## config.mk

```make
export PLATFORM = ihp-sg13g2
export DESIGN_NAME = uop_issue_queue
export DESIGN_NICKNAME = d
export VERILOG_FILES = /design/src/rtl/uop_issue_queue.sv
export SDC_FILE = /design/constraint.sdc
export NUM_CORES = 1
export LEC_CHECK = 0
export ABC_AREA = 1
export BUFFER_PORTS_ARGS = -buffer_cell sg13g2_buf_2
export CAP_MARGIN = 20
export CORE_MARGIN = 30
export CORE_UTILIZATION = 50
export DETAILED_ROUTE_END_ITERATION = 8
export PLACE_DENSITY = 0.8
export SLEW_MARGIN = 20
export SYNTH_ARGS = -nofsm -noshare
export SYNTH_HDL_FRONTEND = slang
export SYNTH_SLANG_ARGS = --single-unit
export TNS_END_PERCENT = 100
```

## constraint.sdc

```tcl
create_clock -name clk -period 1.9 [get_ports clk]
set_clock_uncertainty 0.15 [all_clocks]
set_input_delay 0.19 -clock clk [delete_from_list [all_inputs] [get_ports clk]]
set_output_delay 0.19 -clock clk [all_outputs]
set_load 0.1 [all_outputs]
```

## src/rtl/uop_issue_queue.sv

```systemverilog
// Circular FIFO between the decoder and execute: takes 1-3 uop bundles and issues one uop per cycle.
// A bundle written on one edge is visible the following cycle; the decoder is held off while fewer than 3 slots are free.
module uop_issue_queue #(
  parameter int DEPTH = 8,
  parameter int PTR_W = 3
) (
  input  logic             clk,
  input  logic             a_rst,
  input  logic             flush,
  output logic             feed_req,
  input  logic             feed_ack,
  input  logic [15:0]      uop_0,
  input  logic [15:0]      uop_1,
  input  logic [15:0]      uop_2,
  input  logic [1:0]       uop_count,
  output logic             ex_valid,
  input  logic             ex_ready,
  output logic [15:0]      ex_uop,
  output logic             ex_last,
  output logic             sf_written,
  output logic [PTR_W:0]   occupancy
);

  localparam logic [PTR_W:0] DEPTH_V = (PTR_W+1)'(DEPTH);

  logic [PTR_W-1:0] wr_ptr;
  logic [PTR_W-1:0] rd_ptr;
  logic [16:0]      mem [DEPTH];
  logic [1:0]       n;
  logic [PTR_W:0]   free_cnt;
  logic [PTR_W:0]   n_ext;
  logic [PTR_W:0]   occ_next;
  logic             accept;
  logic             pop;

  // uop_count 11 is treated the same as 10: three uops.
  always_comb begin
    n = 2'd3;
    if (uop_count == 2'd0)      n = 2'd1;
    else if (uop_count == 2'd1) n = 2'd2;
  end

  assign free_cnt = DEPTH_V - occupancy;
  assign feed_req = (free_cnt >= (PTR_W+1)'(3)) & ~flush;
  assign accept   = feed_req & feed_ack;
  assign ex_valid = (occupancy != '0) & ~flush;
  assign pop      = ex_valid & ex_ready;
  assign ex_uop   = mem[rd_ptr][15:0];
  assign ex_last  = mem[rd_ptr][16];
  assign n_ext    = accept ? (PTR_W+1)'(n) : '0;
  assign occ_next = occupancy + n_ext - (PTR_W+1)'(pop);

  always_ff @(posedge clk or negedge a_rst) begin
    if (!a_rst) begin
      wr_ptr     <= '0;
      rd_ptr     <= '0;
      occupancy  <= '0;
      sf_written <= 1'b0;
    end else if (flush) begin
      rd_ptr     <= wr_ptr;
      occupancy  <= '0;
      sf_written <= 1'b0;
    end else begin
      if (accept) wr_ptr <= wr_ptr + PTR_W'(n);
      if (pop)    rd_ptr <= rd_ptr + PTR_W'(1);
      occupancy  <= occ_next;
      sf_written <= pop & ex_uop[8];
    end
  end

  // Oldest uop of the instruction goes first; only the final uop (uop_0) carries last.
  always_ff @(posedge clk) begin
    if (accept) begin
      case (n)
        2'd1: mem[wr_ptr] <= {1'b1, uop_0};
        2'd2: begin
          mem[wr_ptr]              <= {1'b0, uop_1};
          mem[wr_ptr + PTR_W'(1)]  <= {1'b1, uop_0};
        end
        default: begin
          mem[wr_ptr]              <= {1'b0, uop_2};
          mem[wr_ptr + PTR_W'(1)]  <= {1'b0, uop_1};
          mem[wr_ptr + PTR_W'(2)]  <= {1'b1, uop_0};
        end
      endcase
    end
  end

endmodule

```

== Word level (Yosys, flattened, before mapping) ==
Memories as Yosys holds them, arrays and structs flattened.
Cells that the tools add are included.

* Memories: 1
* Bits of input ports: 55
* RAM bits: 136
* Flip-flop bits (word level): 11

* Equal/unequal tests: 3
* Bitwise logic cells: 9
* Multiplexer cells: 19
* Add/subtract/negate cells: 7
* $lt $le $gt $ge: 1
* Reduce and logical (&&, ||, !) cells: 5

{| class="wikitable"
|+ Memory list
! memory !! depth !! bits a word !! rd ports !! clocked after Yosys merged registers in !! wr ports !! line !! source
|-
| mem || 8 || 17 || 1 || 0 || 3 || 28 || <nowiki>logic [16:0] mem [DEPTH];</nowiki>
|}

{| class="wikitable"
|+ Operators with widths
! cell !! count
|-
| 17-bit two-way mux || 3
|-
| 1-bit two-way mux || 11
|-
| 3-bit by 1-bit adder with 3-bit output, second input constant || 2
|-
| 3-bit two-way mux || 2
|-
| 1-bit AND || 5
|-
| 4-bit by 2-bit adder with 4-bit output || 1
|-
| 2-bit by 1-bit equality test with 1-bit output, second input constant || 2
|-
| 4-bit by 2-bit greater-or-equal comparator with 1-bit output, second input constant || 1
|-
| 2-bit two-way mux || 2
|-
| 4-bit two-way mux || 1
|-
| 4-bit nonzero test || 1
|-
| 4-bit by 1-bit subtractor with 4-bit output || 1
|-
| 4-bit subtractor, first input constant || 1
|-
| 3-bit by 2-bit adder with 3-bit output || 1
|-
| 3-bit by 2-bit adder with 3-bit output, second input constant || 1
|-
| 1-bit bitwise OR || 3
|-
| 2-bit equality test, second input constant || 1
|-
| 2-bit zero test || 1
|-
| 2-bit AND reduction || 1
|-
| 2-bit nonzero test || 1
|-
| 2-bit OR reduction || 1
|-
| 1-bit inverter || 1
|}

== Logic depth before layout (Yosys ltp) ==
Gate-level depths: netlist of run 1.

* Depth after elaboration: 9
* Gate-level depth with buffers: 19
* Mapped depth without buffers: 14

== Worst setup path after synthesis of run 1 ==
OpenSTA, ideal clock, no wires.

* Path kind: reg2reg
* Start: reg occupancy[2]
* End: reg occupancy[3]
* Cell stages (with the launch flop): 14
* Setup time: 0.118 ns
* Path buffers: 1
* Arrival time: 2.330 ns
* Clock period less this slack: 2.597 ns
* Data required time: 1.632 ns
* Slack: -0.697 ns
* Cells stage by stage: dfrbpq_1 buf_8 nor2_1 a21oi_1 nand2_1 inv_2 nand2_1 nand2_1 nand2_1 o21ai_1 nand2_1 nand2_1 nand2_1 nor2b_1

* Elaborated cells on any way between the ends: 11
* Those cells by class: add/sub: 3; order compare: 1; mux: 2; bitwise: 4; reduce/logical: 1

{| class="wikitable"
|+ RTL lines
! element !! line !! source
|-
| from (decl) || 21 || <nowiki>output logic [PTR_W:0] occupancy</nowiki>
|-
| from (signal assigned) || 66 || <nowiki>occupancy <= occ_next;</nowiki>
|-
| 4-bit nonzero test || 46 || <nowiki>assign ex_valid = (occupancy != '0) & ~flush;</nowiki>
|-
| 1-bit AND || 46 ||
|-
| via ex_valid || 16 || <nowiki>output logic ex_valid,</nowiki>
|-
| 1-bit AND || 47 || <nowiki>assign pop = ex_valid & ex_ready;</nowiki>
|-
| 4-bit by 1-bit subtractor with 4-bit output || 51 || <nowiki>assign occ_next = occupancy + n_ext - (PTR_W+1)'(pop);</nowiki>
|-
| 4-bit two-way mux || 59 || <nowiki>end else if (flush) begin</nowiki>
|}

The timed path passes the listed nets, and every way through them passes these cells.
A chain may end at the register's enable or synchronous reset.

== Worst setup path in the final report of run 1 ==
* Start: reg rd_ptr[0]
* End: out ex_uop[12]

* Word-level cells in the longest chain between the ends: 1

{| class="wikitable"
|+ RTL lines
! element !! line !! source
|-
| from (decl) || 27 || <nowiki>logic [PTR_W-1:0] rd_ptr;</nowiki>
|-
| from (signal assigned) || 60 || <nowiki>rd_ptr <= wr_ptr;</nowiki>
|-
| from (signal assigned) || 65 || <nowiki>if (pop) rd_ptr <= rd_ptr + PTR_W'(1);</nowiki>
|-
| memory read 8 x 17 bit || - ||
|-
| to (decl) || 18 || <nowiki>output logic [15:0] ex_uop,</nowiki>
|}

No other way between the ends.

==> results of run 1 <==
-- worst max path at each step --
stage | slack [ns] | startpoint | end
after global routing | -0.07 | occupancy[3]$_DFF_PN0_ | mem[7][2]$_DFFE_PP_
after detailed placement | -0.13 | occupancy[3]$_DFF_PN0_ | mem[1][7]$_DFFE_PP_
after floorplan | 0.002 | occupancy[2]$_DFF_PN0_ | occupancy[3]$_DFF_PN0_
after CTS | -0.006 | rd_ptr[0]$_DFFE_PN0P_ | ex_uop[9]
final | -0.004 | rd_ptr[0]$_DFFE_PN0P_ | ex_uop[12]
after global placement | -0.07 | occupancy[1]$_DFF_PN0_ | mem[5][1]$_DFFE_PP_
-- state kept, by name (all words and copies together), names as in the netlist --
signal,flops
mem,136
occupancy,4
rd_ptr,3
wr_ptr,3
sf_written,1
-- per-stage QoR --
step / worst slack, ns / instances / utilization [%] / instance area [um2]
2_1_floorplan: 0.00196 / 1445 / - / 18800
3_3_place_gp: -0.0666 / 1596 / 59.0 / 20500
3_5_place_dp: -0.129 / 1596 / 59.0 / 20500
4_1_cts: -0.00569 / 1687 / 65.5 / 22800
5_1_grt: -0.0704 / 1726 / 67.9 / 23600
6_report: -0.00441 / 1726 / 67.9 / 23600
-- critical path: cells and delay by family (launching register included) --
family / cells / cell delay [ns]
buf+inv: 4 / 0.37
flops: 1 / 0.19
compound gates: 4 / 0.63
-- synthesized netlist by cell type, drive strengths merged --
cell type / number
o21ai: 224
dfrbpq: 147
a22oi: 124
inv: 122
buf: 119
nand2: 116
nor2: 114
a21oi: 98
and2: 58
nor3: 36
nor2b: 35
a21o: 34
a221oi: 32
nand2b: 19
nand3: 14
nor4: 7
mux2: 5
xnor2: 4
or2: 1
tiehi: 1
-- cells by family (layout without fill, tap and decap cells) --
group,after synthesis,in the layout
XOR/XNOR,4,4
AO/OA/AOI/OAI,512,512
flip-flops,147,147
other,1,136
AND/OR/NAND/NOR,400,400
multiplexers,5,5
buffers and inverters,241,522
-- layer usage --
layer | share of wire [%] | vias up | track usage (%)
Metal1 | - | 5340 | -
Metal2 | 42 | 5349 | 27.4
Metal3 | 44 | 1150 | 19.2
Metal4 | 14 | 89 | 1.01
Metal5 | 1.3 | - | 0.129
-- power by group through the flow --
stage	sequential [mW]	combinational, mW	clock (mW)
after floorplan	6.50	3.97	0
after global placement	6.58	6.66	0
after detailed placement	6.62	6.78	0
after CTS	6.60	7.11	3.70
after global routing	6.71	8.00	3.86
final	6.64	7.58	3.73
-- layout make-up --
type                    instances  area share [%]
clock buffers                  50            6.40
inverters                     122            3.29
multi-input cells             921            37.8
clock inverters                13           0.300
repair buffers                337            17.5
tie cells                     136            4.18
flip-flops and latches        147            30.5
-- repair_timing --
action / in CTS / in global routing
hold buffers: 15 / 0
gates cloned: 0 / 0
hold endpoints to repair: 67 / 0
setup buffers: 13 / 41
pin swaps: 10 / 27
gates resized for setup: 53 / 118
endpoints found under the setup margin: 125 / 151
==> impl_metrics.ini, run 1 <==
[run_status]
status = finished with violations
violations = max-fanout violations, negative setup slack

[setup_path]
worstPathMaxFanout = 8
cpPeakStageDelay_ns = 0.25
timing.reg2reg.setup_slack_ns = -0.004
critPathKind = flop to output port
cpMostUsedCell = buf_16
timing.rr.end = mem[7][2]$_DFFE_PP_
worstPathRequired_ns = 1.56
cp.arrival_ns = 1.56
r2r_start = occupancy[3]$_DFF_PN0_
start_kind = flop
crit_path_end_kind = output port
reg2reg_depth = 14
cpMaxStageDelayCell = o21ai_1
cp_cell_sequence = buf_8 -> buf_16 -> buf_16 -> o21ai_1 -> a21oi_1 -> a221oi_1 -> a21oi_2 -> buf_16

[clock_network]
clk_pin_slew_ns = 0.03
clk_latency_ns = 0.38
clock_path_buffers = 3
cts_buffers = 49
clockRootBuffer = buf_8
cts_tree = done
cts_max_level = 5
clkSinkCount = 147

[timing]
layout_setup_ws_ns = -0.00441
fin_tns_setup_ns = -0.00676
setup_violations = 2
period_share_pct = 100
hold_violations = 0
slew_viol_final = 0
rsz0062_at_grt = yes
timing.hold.ws_ns = 0.0326
fanout_violations = 1
max_slew_margin_pct = 87.0
clock.fmax_mhz = 525
tightest_slew_ns = 0.326
fin_crit_ns = 1.90

[power_and_ir_drop]
leakagePower_nw = 900
p_per_area_nw_per_um2 = 760
power.switching_mw = 6.18
total_power_mw = 18.0
p_sw_share_pct = 34.4
clock_power_share_pct = 20.8
irDropWorstVdd_uv = 16100
p_seq_share_pct = 37.0
p_comb_share_pct = 42.2
p_int_mw = 11.8

[drt]
metal4_length_um = 7800
first_pass_iters = 5
dr.first_iter.drc_count = 1362
wl_per_cell_um = 33.3
vias = 11900
drtAntennaViolNets = 0
vias_per_cell = 6.91
wl_metal3_um = 25000
routed_wl_um = 57400
drcViolationCount = 0
wl_metal2_um = 23900

[die]
die_area_um2 = 61700
die_x_um = 248
start_util_pct = 51.1
pin_count = 79
n_tap_cell = 0
dieHeight_um = 248
core_um2 = 34800
rows = 49

[grt]
grt_pass1_vias = 10800
grt_pass1_wl_um = 81600
grt_antenna_before_repair = 0
grt_start_max_net_pins = 17
overflow = 0
grt_usage_pct = 11.7

[synthesis]
ys_types = 30
synth_top_area_cell = dfrbpq_1
synth_compound_area_share_pct = 29.3
ys_seq_area_share_pct = 40.6
synth-simple-area-share_pct = 18.7
synth_cells = 1310
yosysWarnings = 1
synth_mux_area_share_pct = 0.511
synthTopCellsByArea = dfrbpq_1 (41%), o21ai_1 (11%), a22oi_1 (7.6%)
syn_area_um2 = 17700
synth-seq-cells = 147
synth_xor_area_share_pct = 0.327
syn_avg_cell_area_um2 = 13.5
synth_comb_area_leader = compound AO/OA/AOI/OAI gates
synth_top_area_share_pct = 40.6

[cells_and_area]
multi_input_area_um2 = 8930
final_common_cell = o21ai_1
mostFrequentLayoutCells = o21ai_1 (224), dfrbpq_1 (141), tiehi (136)
drive_gt1_share_pct = 20.8
final_nets = 1769
syn_to_final_growth_pct = 33.1
n_antenna_cell = 0
register_area_um2 = 7210
fillers = 1603

[hold_path]
hold_start = uop_count[1]
hold_end = mem[0][16]$_SDFFE_PP1P_
hp-class = input port to flop
min_delay_path_depth = 4

[run]
timing.max_cap.violations = 0

[placement]
place_hpwl_um = 42500
gp_congestion = 0.608
io_buffers = 78
No activity file was read; power rests on OpenSTA's default activity.
==> run 2, diff against run 1 <==
--- a/config.mk
+++ b/config.mk
@@ -9,4 +9,5 @@
 export BUFFER_PORTS_ARGS = -buffer_cell sg13g2_buf_2
 export CAP_MARGIN = 20
+export CORE_ASPECT_RATIO = 2
 export CORE_MARGIN = 30
 export CORE_UTILIZATION = 50
--- a/constraint.sdc
+++ b/constraint.sdc
@@ -3,3 +3,3 @@
 set_input_delay 0.19 -clock clk [delete_from_list [all_inputs] [get_ports clk]]
 set_output_delay 0.19 -clock clk [all_outputs]
-set_load 0.1 [all_outputs]
+set_load 0.05 [all_outputs]
==> run 2 against run 1 <==
The run ends with max-fanout violations unresolved. Critical path depth grew 7. Clock-buffer cell count shrank 1. Final cell count grew 0.75%. Sequential share of layout area grew 0.23 points. Power shrank 7.2%. Cell area shrank 0.81%. Sequential power is essentially flat. Critical endpoint is now mem[2][5]$_DFFE_PP_. Largest power group is now sequential cells. Highest routed layer unchanged.
==> impl_metrics.ini, run 2 (synthesized netlist as in run 1, its figures left out) <==
[run_status]
status = finished with violations
violations = max-fanout violations

[setup_path]
crit_path_end_kind = flop
critPathKind = input port to flop
cp_cell_sequence = dlygate4sd3_1 -> buf_2 -> inv_4 -> nand2_2 -> nor3_2 -> buf_8 -> inv_4 -> nor2_2 -> nand2_2 -> nor2_2 -> buf_2 -> inv_1 -> o21ai_1 -> nor3_2 -> nor2_1
timing.rr.end = mem[2][5]$_DFFE_PP_
cpMaxStageDelayCell = dlygate4sd3_1
reg2reg_depth = 14
cpPeakStageDelay_ns = 0.36
start_kind = input port
path_buf_inv = 7
cp_top_family = buffers and inverters
timing.reg2reg.setup_slack_ns = 0.04
cp.arrival_ns = 1.99
worstPathRequired_ns = 2.00
worstPathMaxFanout = 4
r2r_start = occupancy[3]$_DFF_PN0_

[clock_network]
cts_tree = done
clockRootBuffer = buf_8
clock_path_buffers = 3
clk_latency_ns = 0.38
clk_pin_slew_ns = 0.03
clkSinkCount = 147
cts_max_level = 5
cts_buffers = 49

[die]
pin_count = 79
start_util_pct = 50.4
rows = 70
die_area_um2 = 63100
die_x_um = 193
dieHeight_um = 326
n_tap_cell = 0
core_um2 = 35200

[drt]
first_pass_iters = 5
routed_wl_um = 62800
metal4_length_um = 14400
vias_per_cell = 7.10
wl_metal3_um = 21900
vias = 12400
drtAntennaViolNets = 0
dr.first_iter.drc_count = 1635
wl_metal2_um = 26000
wl_per_cell_um = 36.1
drcViolationCount = 0

[cells_and_area]
fin_area_um2 = 23400
n_antenna_cell = 0
top_regs = mem: 136 flops, occupancy: 4 flops
register_area_um2 = 7210
final_nets = 1783
drive_gt1_share_pct = 20.8
final_common_cell = o21ai_1
fillers = 1693
syn_to_final_growth_pct = 32.0
mostFrequentLayoutCells = o21ai_1 (224), dfrbpq_1 (143), tiehi (136)
largest_reg_flops = 136
multi_input_area_um2 = 8870
top_register = mem

[run]
timing.max_cap.violations = 0

[grt]
grt_pass1_vias = 11100
grt_usage_pct = 12.9
grt_pass1_wl_um = 87800
grt_start_max_net_pins = 17
grt_antenna_before_repair = 0
overflow = 0

[power_and_ir_drop]
p_int_mw = 11.2
leakagePower_nw = 925
irDropWorstVdd_uv = 27400
p_comb_share_pct = 37.9
p_sw_share_pct = 32.8
power.switching_mw = 5.47
p_seq_share_pct = 39.8
clock_power_share_pct = 22.2
total_power_mw = 16.7
p_per_area_nw_per_um2 = 711

[placement]
place_area_um2 = 20100
post-place-ws_ns = -0.178
gp_congestion = 0.610
place_hpwl_um = 48000
io_buffers = 78

[timing]
max_slew_margin_pct = 84.8
fin_crit_ns = 1.89
rsz0062_at_grt = yes
hold_violations = 0
setup_violations = 0
timing.hold.ws_ns = 0.0811
clock.fmax_mhz = 530
layout_setup_ws_ns = 0.0118
period_share_pct = 99.4
slew_viol_final = 0
tightest_slew_ns = 0.380
fanout_violations = 1

[hold_path]
min_delay_path_depth = 6
hold_start = uop_2[15]
hp-class = input port to flop
hold_end = mem[2][15]$_DFFE_PP_
[run 2: changes by cell type in the layout (fill, tap and decap cells not counted), moves of 3 or more]
| cell | change |
|---|---|
| a21oi_2 | -5 |
| nor4_2 | -5 |
| nor2_2 | +8 |
| buf_8 | +16 |
| nor4_1 | +5 |
| buf_2 | +4 |
| a21oi_1 | +5 |
| buf_1 | +3 |
| nor2_1 | -8 |
| buf_16 | -14 |
[run 2: worst max-delay path by stage]
stage | startpoint | endpoint | depth (start not counted)
2_1_floorplan | occupancy[2]$_DFF_PN0_ | mem[1][10]$_DFFE_PP_ | 19
3_3_place_gp | occupancy[1]$_DFF_PN0_ | mem[7][15]$_DFFE_PP_ | 13
3_5_place_dp | occupancy[1]$_DFF_PN0_ | mem[7][2]$_DFFE_PP_ | 13
4_1_cts | rd_ptr[0]$_DFFE_PN0P_ | ex_uop[6] | 9
5_1_grt | rd_ptr[0]$_DFFE_PN0P_ | ex_uop[6] | 9
6_report | flush | mem[2][5]$_DFFE_PP_ | 15
[run 2: metrics by stage]
step	instances	utilization (%)	setup TNS, ns
6_report	1739	66.6	0
5_1_grt	1739	66.6	-1.23
4_1_cts	1701	63.9	-0.0131
3_5_place_dp	1608	57.1	-4.26
3_3_place_gp	1608	57.1	-1.86
2_1_floorplan	1445	-	0
[run 2: final cells by class]
cell class	count	area share, %
Clock buffer	49	6.42
Sequential cell	147	30.8
Clock inverter	13	0.302
Multi-Input combinational cell	921	37.8
Inverter	122	3.36
Timing Repair Buffer	351	17.1
Tie cell	136	4.21
[run 2: routing by layer]
metal	GRT usage (%)	up-vias	part of all wire (%)
Metal1	-	5380	-
Metal4	5.74	88	23
Metal2	32.1	5534	41
Metal3	15.9	1350	35
Metal5	0	-	0.77
[run 2: timing repair]
action | in CTS | in global routing
pin swaps | 12 | 27
endpoints found under the hold margin | 67 | 0
hold buffers | 17 | 0
setup buffers | 14 | 41
endpoints found under the setup margin | 100 | 148
gates cloned | 0 | 0
gates resized for setup | 95 | 119
[run 2: worst register-to-register path, stage delays in order (launching register included)]
cell and delay [ns]:
dfrbpq_2 0.19, buf_2 0.08, nand2_2 0.04, nor2_2 0.04, nor3_2 0.14, buf_8 0.12, inv_4 0.03, nor2_2 0.11
nand2_2 0.10, nor2_2 0.15, buf_2 0.16, inv_1 0.16, o21ai_1 0.13, nor3_2 0.08, nor2_1 0.07
[run 2: power by group through the flow]
stage / clock network [mW] / logic [mW] / registers [mW]
6_report: 3.71 / 6.32 / 6.63
5_1_grt: 3.83 / 6.75 / 6.70
4_1_cts: 3.68 / 5.68 / 6.61
3_5_place_dp: 0 / 5.14 / 6.62
3_3_place_gp: 0 / 5.04 / 6.59
2_1_floorplan: 0 / 3.36 / 6.43
==> run 3, diff against run 2 <==
CTS_BUF_LIST = sg13g2_buf_8   (was not set)
==> run 3 against run 2 <==
The run ends with max-fanout violations, negative setup slack unresolved. Largest cell class unchanged. Sequential cell count unchanged. Non-clock buffer count fell by 7. Cell area fell by 3.6%. Critical path type unchanged.
==> impl_metrics.ini, run 3 (synthesized netlist as in run 1, its figures left out) <==
[die]
start_util_pct = 50.4
die_area_um2 = 63100
pin_count = 79
n_tap_cell = 0
rows = 70
core_um2 = 35200
die_x_um = 193
dieHeight_um = 326

[grt]
grt_pass1_vias = 11100
overflow = 0
grt_pass1_wl_um = 87600
grt_start_max_net_pins = 17
grt_antenna_before_repair = 0
grt_usage_pct = 12.8

[cells_and_area]
register_area_um2 = 7210
n_antenna_cell = 0
drive_gt1_share_pct = 19.7
top_regs = mem: 136 flops, occupancy: 4 flops
multi_input_area_um2 = 8840
syn_to_final_growth_pct = 27.3
fillers = 1788
top_register = mem
mostFrequentLayoutCells = o21ai_1 (224), dfrbpq_1 (143), buf_1 (142)
largest_reg_flops = 136
final_common_cell = o21ai_1
final_nets = 1776
fin_area_um2 = 22600

[drt]
dr.first_iter.drc_count = 1614
drtAntennaViolNets = 0
drcViolationCount = 0
vias_per_cell = 7.08
first_pass_iters = 5
wl_per_cell_um = 36.3
vias = 12300
routed_wl_um = 62900

[run]
timing.max_cap.violations = 0

[hold_path]
hold_start = uop_0[14]
min_delay_path_depth = 3
hp-class = input port to flop
hold_end = mem[6][14]$_DFFE_PP_

[setup_path]
timing.rr.end = mem[5][8]$_DFFE_PP_
crit_path_end_kind = flop
worstPathMaxFanout = 8
timing.reg2reg.setup_slack_ns = -0.02
worstPathRequired_ns = 1.93
cp.arrival_ns = 1.95
startpoint = feed_ack
start_kind = input port
reg2reg_depth = 15
r2r_start = occupancy[3]$_DFF_PN0_
critPathKind = input port to flop

[timing]
rsz0062_at_grt = yes
layout_setup_ws_ns = -0.0209
fin_crit_ns = 1.92
fanout_violations = 1
hold_violations = 0
fin_tns_setup_ns = -0.0209
tightest_slew_ns = 0.371
setup_violations = 1
max_slew_margin_pct = 85.2
clock.fmax_mhz = 521
slew_viol_final = 0
period_share_pct = 101

[placement]
place_hpwl_um = 48000
place_area_um2 = 20100
io_buffers = 78
post-place-ws_ns = -0.178
gp_congestion = 0.610

[power_and_ir_drop]
leakagePower_nw = 947
p_per_area_nw_per_um2 = 686
irDropWorstVdd_uv = 12400

[clock_network]
cts_max_level = 5
clock_path_buffers = 3
clk_pin_slew_ns = 0.03
clkSinkCount = 147
cts_tree = done
clk_latency_ns = 0.31
clockRootBuffer = buf_8
cts_buffers = 49

[run_status]
violations = max-fanout violations, negative setup slack
status = finished with violations
-- run 3: cell count changes in the layout (fill, tap and decap cells not counted), moves of 2 or more --
cell	change
inv_1	+4
a21oi_2	-3
buf_4	+3
buf_8	+11
dlygate4sd3_1	-6
buf_16	-23
buf_2	-2
a21oi_1	+3
buf_1	+10
inv_4	-5
-- run 3: layout make-up --
class	count	share of cell area, %
clock buffer	49	5.12
clock inverter	13	0.313
inverter	122	3.37
multi-input combinational	921	39.1
sequential	147	31.9
tie	136	4.37
timing repair buffer	344	15.8
-- run 3: worst max path at each step --
stage | to | slack (ns)
finish | mem[5][8]$_DFFE_PP_ | -0.02
detailed placement | mem[7][2]$_DFFE_PP_ | -0.18
global route | mem[3][1]$_DFFE_PP_ | -0.08
floorplan | mem[1][10]$_DFFE_PP_ | 0.01
global placement | mem[7][15]$_DFFE_PP_ | -0.12
CTS | mem[7][2]$_DFFE_PP_ | -0.02
-- run 3: worst max-delay path, stage by stage --
cell	delay (ns)
dlygate4sd3_1	0.34
buf_2	0.08
inv_1	0.04
nor3_2	0.16
buf_8	0.12
inv_4	0.03
nor2b_2	0.11
nand2_2	0.11
nor2_2	0.14
buf_1	0.12
inv_2	0.11
buf_8	0.12
o21ai_1	0.13
a21oi_1	0.06
nand2b_1	0.10
-- run 3: per-stage QoR --
| step | cells | utilization, % | power, mW | hold slack (ns) |
|---|---|---|---|---|
| after global routing | 1732 | 64.2 | 16.1 | 0.0181 |
| after global placement | 1608 | 57.1 | 11.6 | 0.134 |
| final | 1732 | 64.2 | 15.5 | 0.0329 |
| after CTS | 1693 | 62.0 | 14.9 | 0.000486 |
| after floorplan | 1445 | - | 9.79 | 0.119 |
| after detailed placement | 1608 | 57.1 | 11.8 | 0.136 |
-- run 3: report_power, final --
part / total (mW) / internal, mW / switching [mW]
Sequential: 6.63 / 6.05 / 0.582
Combinational: 5.88 / 2.25 / 3.62
Clock: 2.98 / 1.91 / 1.08
Total: 15.5 / 10.2 / 5.28
-- run 3: per-layer routing --
| layer | track usage (%) | vias to the layer above | routed length, um |
|---|---|---|---|
| Metal1 | - | 5351 | - |
| Metal2 | 31.9 | 5450 | 26100 |
| Metal3 | 15.9 | 1385 | 22100 |
| Metal4 | 5.69 | 68 | 14400 |
| Metal5 | 0 | - | 322 |
-- run 3: what timing repair did --
item | 4_1_cts | 5_1_grt
hold endpoints to repair | 29 | 0
setup endpoints to repair | 100 | 149
resized for setup | 59 | 104
pin swaps | 7 | 20
hold buffers | 11 | 0
setup buffers | 12 | 41
